**config.mk**
```make
export PLATFORM = ihp-sg13g2
export DESIGN_NAME = spi_master
export DESIGN_NICKNAME = d
export VERILOG_FILES = /design/src/rtl/spi_master.sv
export SDC_FILE = /design/constraint.sdc
export NUM_CORES = 1
export LEC_CHECK = 0
export BUFFER_PORTS_ARGS = -buffer_cell sg13g2_buf_4
export CORE_MARGIN = 35
export CORE_UTILIZATION = 40
export DETAILED_ROUTE_END_ITERATION = 8
export HOLD_SLACK_MARGIN = 0.08
export PLACE_DENSITY = 0.66
export SYNTH_ARGS = -nofsm -noshare
export SYNTH_HDL_FRONTEND = slang
export SYNTH_SLANG_ARGS = --single-unit
```
**constraint.sdc**
```tcl
create_clock -name clk -period 1.2 [get_ports clk]
set_input_delay 0.12 -clock clk [delete_from_list [all_inputs] [get_ports clk]]
set_output_delay 0.12 -clock clk [all_outputs]
set_load 0.005 [all_outputs]
```
**src/rtl/spi_master.sv**
```systemverilog
// SPI master for the SPI slave + RAM subsystem: frames 10-bit commands onto MOSI
// under SS_n and captures the 8-bit read-data reply from MISO, LSB first.
module spi_master #(
  parameter int unsigned RD_WAIT = 2,
  parameter int unsigned GAP     = 3
) (
  input  logic       clk,
  input  logic       a_rst_n,
  input  logic       start,
  input  logic [1:0] cmd,
  input  logic [7:0] payload,
  output logic       busy,
  output logic       done,
  output logic [7:0] rx_data,
  output logic       rx_valid,
  output logic       SS_n,
  output logic       MOSI,
  input  logic       MISO
);

  typedef enum logic [2:0] {
    S_IDLE,
    S_SELECT,
    S_SHIFT,
    S_WAIT,
    S_RECV,
    S_HOLD,
    S_GAP
  } state_t;

  localparam logic [1:0] CMD_RD_DATA = 2'b11;
  localparam logic [3:0] SHIFT_LAST  = 4'd9;
  localparam logic [3:0] RECV_LAST   = 4'd7;
  localparam logic [3:0] RD_LAST     = 4'(RD_WAIT - 1);
  localparam logic [3:0] GAP_LAST    = 4'(GAP - 1);

  state_t     state_q, state_d;
  logic [3:0] cnt_q, cnt_d;
  logic [9:0] tx_q, tx_d;
  logic       is_read_q, is_read_d;
  logic [7:0] rx_shift_q, rx_shift_d;
  logic [7:0] rx_data_q, rx_data_d;
  logic       busy_q, busy_d;
  logic       done_q, done_d;
  logic       rx_valid_q, rx_valid_d;
  logic       ss_n_q, ss_n_d;
  logic       mosi_q, mosi_d;

  // NOTE: every signal gets a default before the case so no path leaves one
  // unassigned; a missing default here would infer a latch.
  always_comb begin
    state_d    = state_q;
    cnt_d      = cnt_q;
    tx_d       = tx_q;
    is_read_d  = is_read_q;
    rx_shift_d = rx_shift_q;
    rx_data_d  = rx_data_q;
    busy_d     = busy_q;
    ss_n_d     = ss_n_q;
    done_d     = 1'b0;
    rx_valid_d = 1'b0;
    mosi_d     = 1'b0;

    unique case (state_q)
      S_IDLE: begin
        if (start) begin
          state_d   = S_SELECT;
          tx_d      = {cmd, payload};
          is_read_d = (cmd == CMD_RD_DATA);
          busy_d    = 1'b1;
          ss_n_d    = 1'b0;
        end
      end

      // MOSI is registered, so bit 9 is launched here to appear in the first SHIFT cycle.
      S_SELECT: begin
        state_d = S_SHIFT;
        cnt_d   = 4'd0;
        mosi_d  = tx_q[9];
        tx_d    = {tx_q[8:0], 1'b0};
      end

      S_SHIFT: begin
        if (cnt_q == SHIFT_LAST) begin
          cnt_d   = 4'd0;
          state_d = is_read_q ? S_WAIT : S_HOLD;
        end else begin
          cnt_d  = cnt_q + 4'd1;
          mosi_d = tx_q[9];
          tx_d   = {tx_q[8:0], 1'b0};
        end
      end

      S_WAIT: begin
        if (cnt_q == RD_LAST) begin
          cnt_d   = 4'd0;
          state_d = S_RECV;
        end else begin
          cnt_d = cnt_q + 4'd1;
        end
      end

      S_RECV: begin
        rx_shift_d = {MISO, rx_shift_q[7:1]};
        if (cnt_q == RECV_LAST) begin
          cnt_d   = 4'd0;
          state_d = S_HOLD;
        end else begin
          cnt_d = cnt_q + 4'd1;
        end
      end

      S_HOLD: begin
        state_d = S_GAP;
        cnt_d   = 4'd0;
        ss_n_d  = 1'b1;
        done_d  = 1'b1;
        if (is_read_q) begin
          rx_valid_d = 1'b1;
          rx_data_d  = rx_shift_q;
        end
      end

      S_GAP: begin
        if (cnt_q == GAP_LAST) begin
          cnt_d   = 4'd0;
          state_d = S_IDLE;
          busy_d  = 1'b0;
        end else begin
          cnt_d = cnt_q + 4'd1;
        end
      end

      default: state_d = S_IDLE;
    endcase
  end

  // NOTE: sequential state uses non-blocking assignments so every flop samples
  // the pre-edge value of the others, independent of statement order.
  always_ff @(posedge clk or negedge a_rst_n) begin
    if (!a_rst_n) begin
      state_q    <= S_IDLE;
      cnt_q      <= 4'd0;
      tx_q       <= 10'd0;
      is_read_q  <= 1'b0;
      rx_shift_q <= 8'h00;
      rx_data_q  <= 8'h00;
      busy_q     <= 1'b0;
      done_q     <= 1'b0;
      rx_valid_q <= 1'b0;
      ss_n_q     <= 1'b1;
      mosi_q     <= 1'b0;
    end else begin
      state_q    <= state_d;
      cnt_q      <= cnt_d;
      tx_q       <= tx_d;
      is_read_q  <= is_read_d;
      rx_shift_q <= rx_shift_d;
      rx_data_q  <= rx_data_d;
      busy_q     <= busy_d;
      done_q     <= done_d;
      rx_valid_q <= rx_valid_d;
      ss_n_q     <= ss_n_d;
      mosi_q     <= mosi_d;
    end
  end

  assign busy     = busy_q;
  assign done     = done_q;
  assign rx_data  = rx_data_q;
  assign rx_valid = rx_valid_q;
  assign SS_n     = ss_n_q;
  assign MOSI     = mosi_q;

endmodule

```
---- Word-level counts from Yosys, hierarchy flattened ----
Cells that the tools add are included.
word-level totals
  register bits after elaboration ......... 39
  input bits .............................. 14
  logic and storage cells ................. 66
  output and inout port bits .............. 13
cells by class
  eq/ne operators ......................... 17
  $add $sub $neg .......................... 1
  reductions and logical operators ........ 12
  mux-type cells .......................... 25
operators by type and width
  kind                                                  number
  one-hot mux 10 bit (3 select lines)                   1
  one-hot mux 3 bit (7 select lines)                    1
  2-to-1 mux 10 bit                                     2
  one-hot mux 4 bit (5 select lines)                    1
  2-to-1 mux 3 bit                                      6
  2-to-1 mux 4 bit                                      4
  != test 2 bit (second input constant)                 6
  equality test 3 bit (second input constant)           3
  2-to-1 mux 1 bit                                      7
  equality test 3 x 2 -> 1 bit (second input constant)  2
  one-hot mux 1 bit (2 select lines)                    3
  AND reduction 2 bit                                   3
  AND reduction 3 bit                                   2
  AND reduction 5 bit                                   1
  nonzero test 5 bit                                    1
  adder 4 x 1 -> 4 bit (second input constant)          1
  equality test 4 x 1 -> 1 bit (second input constant)  1
  equality test 4 x 2 -> 1 bit (second input constant)  1
  equality test 4 x 3 -> 1 bit (second input constant)  1
  equality test 4 bit (second input constant)           1
  nonzero test 2 bit                                    2
  equality test 3 x 1 -> 1 bit (second input constant)  1
  logical NOT 3 bit                                     1
  nonzero test 3 bit                                    1
  other kinds (2)                                       2

---- Longest topological paths before layout ----
  depth in word-level cells ............... 3
  gate-level depth with buffers ........... 6
  depth with buffers taken out ............ 4

---- Least setup slack after synthesis ----
OpenSTA, ideal clock, no wires.
  kind .................................... reg2reg
  from .................................... register state_q[0]
  to ...................................... register tx_q[1]
  data required time ...................... 1.078 ns
  period minus slack after synthesis ...... 0.996 ns
  cell stages (with the launch flop) ...... 7
  buffers on the path ..................... 2
  data arrival time ....................... 0.874 ns
  library setup time ...................... 0.122 ns
  setup slack ............................. 0.204 ns
  cell sequence ........................... dfrbpq_1 > buf_8 > nand2b_2 > a21o_1 > o21ai_1 > buf_8 > mux2_1
between the ends
  longest elaborated chain between the ends .. 3
  elaborated cells between the ends (all ways) .. 8
  those cells by class .................... 4 x eq/ne; 1 x mux; 3 x reduce/logical
ends and longest elaborated chain
  what                                                           line  text
  start: declaration                                             37    state_t state_q, state_d;
  start signal: assignment                                       154   state_q <= state_d;
  equality test 3 x 2 -> 1 bit, or another cell as far along     64    unique case (state_q)
  != test 2 bit (no line) or nonzero test 3 bit (tied branches)  --
  AND reduction 3 bit (no line)                                  --
  end signal: assignment                                         156   tx_q <= tx_d;
  end: declaration                                               39    logic [9:0] tx_q, tx_d;
Several ways; a longest one is shown, not always the timed one.
A chain may end at the register's enable or synchronous reset.

---- Final worst setup path ----
  from .................................... register state_q[0]
  to ...................................... register tx_q[4]
Same word-level chain as after synthesis.

==> impl_metrics.json <==
{
  "post_drt_wl_per_cell_microns": 27.49,
  "grt_pass1_wl_microns": 9388,
  "ir_drop_v": 0.02131,
  "rr_startpoint": "state_q[0]",
  "final_cells": 217,
  "post_dp_cell_area_sq_um": 3912,
  "tap_cells": 0,
  "cp_cell_sequence": "nand2b_2, a21o_1, o21ai_1, buf_8, mux2_1",
  "crit_type": "reg2reg",
  "fin_area_sq_um": 4064,
  "worstMarginPinSlew_ns": 0.2525,
  "wirelength_microns": 5965,
  "core_area_sq_um": 8096,
  "synth.net_count": 181,
  "grt_max_degree": 9,
  "portBuffers": 26,
  "clk_latency_ns": 0.22,
  "gp_congestion": 0.5047,
  "final_antenna_net_count": 0,
  "path_clk_slew_ns": 0.04,
  "total_power_mw": 4.398,
  "synth_cell_types": 24,
  "drt_drc_violations_left": 0,
  "num-nets-final": 232,
  "viasPerCell": 6.276,
  "crit_path_max_fanout": 8,
  "die_area_sq_um": 26700,
  "cts-root-buf": "buf_4",
  "placed_cells": 206,
  "yosysWarnings": 1,
  "track_usage": 0.03228,
  "startpoint": "state_q[0]",
  "maxSlewViolCount": 0,
  "crit_arrival_ns": 1.23,
  "fanout_violations": 0,
  "seq_area_sq_um": 1911,
  "slowest_delay_ns": 0.22,
  "relSlewSlack": 0.8993,
  "antenna_found_initial": 0,
  "htree_levels": 3,
  "yosysSeqAreaShare": 0.5476,
  "synth_area_sq_um": 3489,
  "drt-initial-drc-count": 44,
  "end_kind": "flop",
  "vias": 1362,
  "wl_metal4_microns": 90,
  "cts_sinks": 39,
  "p_per_area_nw_per_um2": 1082,
  "fin_tns_setup_ns": 0,
  "holdWs_ns": 0.1024,
  "cts_setup_buffers": 0,
  "setup_violations": 0,
  "n_antenna_cell": 0,
  "utilization": 0.5020,
  "max_clock_freq_ghz": 0.8911,
  "status": "finished, final reports clean",
  "layout-drive-gt1-share": 0.1797,
  "period_needed_ns": 1.122,
  "crit_path_start_kind": "flop",
  "first_pass_iters": 4,
  "setup_slack_ns": 0.07776,
  "finClkSkew_ns": 0.004616,
  "drt-metal2-wl_microns": 3030,
  "fin_crit_sh": 0.9352,
  "syn_inst": 167,
  "syn_area_per_cell_sq_um": 20.89,
  "place_ws_ns": 0.08658,
  "ctsResizeCount": 0,
  "worstPathRequired_ns": 1.31,
  "cts_buffers": 9,
  "pin_count": 27,
  "multiInputGateArea_sq_um": 1383,
  "dp_hpwl_microns": 4704,
  "ys_ff_latch": 39,
  "postCtsHoldBufs": 0,
  "leakagePower_nw": 280.0,
  "grt.overflow.total": 0,
  "n_fill_cell": 444,
  "rows": 23,
  "rsz0062_at_grt": "no",
  "grt_pass1_vias": 1469,
  "cts_buffer_depth": 2,
  "initial_utilization": 0.4310,
  "die_h_microns": 163.4,
  "maxCapViolCount": 0,
  "cts_tree": "done",
  "dieWidth_microns": 163.4,
  "syn2layout_area_growth_pct": 16.48,
  "wl_metal3_microns": 2843,
  "crit_slowest_cell": "dfrbpq_1",
  "hold_violations": 0,
  "min_path_type": "in2async"
}
==> layer usage <==
layer,track usage,part of all wire
Metal2,0.07536,0.51
Metal3,0.05567,0.48
Metal4,0,0.015
Metal5,0,0
==> power by group <==
group	internal [mW]	total [mW]	switching [mW]
sequential	2.26	2.40	0.141
clock	0.277	0.551	0.274
combinational	0.826	1.45	0.624
==> state kept, by name, summed over array words and instances (netlist names) <==
name        cells
busy            1
done            1
cnt_q           4
MOSI            1
is_read_q       1
tx_q           10
rx_valid        1
SS_n            1
rx_data         8
rx_shift_q      8
state_q         3
==> synthesized netlist by cell type, drive strengths merged <==
master	count	area (sq um)
a21oi	10	90.72
dfrbpq	39	1911
nor2b	4	36.29
nand3b	2	25.40
a22oi	2	21.70
a221oi	1	14.52
nand3	5	45.36
nor4	1	10.89
or2	1	9.072
inv	6	32.66
o21ai	15	136.1
buf	11	163.3
and3	1	12.70
mux2	39	707.6
nand2	4	29.03
nand2b	5	50.80
nor3	3	27.22
nor2	7	50.80
a21o	4	50.80
and2	7	63.50
==> path summary, 6_finish.rpt <==
check | endpoint | slack [ns] | depth (start not counted)
setup / recovery | tx_q[4] | 0.08 | 5
hold / removal | tx_q[0] | 0.10 | 1
setup reg to reg | tx_q[4] | 0.08 | 5
hold reg to reg | MOSI | 0.29 | 2
max in group asynchronous | cnt_q[0] | 0.78 | 2
min in group clk | SS_n | 0.13 | 3
==> critical path, delay by kind of cell, from the launching register on <==
family          cells  cell delay, ns
mux                 1            0.16
simple gates        1            0.13
flops               1            0.22
buf+inv             1            0.16
compound gates      2            0.34
==> layout by cell type (no fill, tap or decap) <==
master         count
nand2b_2           1
mux2_1            39
buf_4             35
a221oi_1           1
dlygate4sd3_1      1
nand2_1            4
or2_1              1
buf_1             21
and3_1             1
nand3_1            5
buf_8              2
nor2b_1            4
nand3b_1           2
buf_2              1
and2_1             7
nor3_1             3
a21oi_1           10
o21ai_1           15
nor4_1             1
dfrbpq_1          39
nor2_1             7
inv_1              7
nand2b_1           4
a22oi_1            2
a21o_1             4
==> layout make-up <==
cell class / count / share of cell area
repair buffers: 51 / 0.1482
inverters: 6 / 0.008036
multi-input cells: 111 / 0.3402
clock inverters: 1 / 0.001339
clock buffers: 9 / 0.03214
flip-flops and latches: 39 / 0.4701
==> cell families (layout without fill, tap and decap cells) <==
group | after synthesis | count (layout) | share of synthesized area
buf+inv | 17 | 67 | 0.05616
mux | 39 | 39 | 0.2028
flops | 39 | 39 | 0.5476
simple gates | 40 | 40 | 0.1035
compound gates | 32 | 32 | 0.08994
Note: power is estimated with default switching activity, not from simulation.
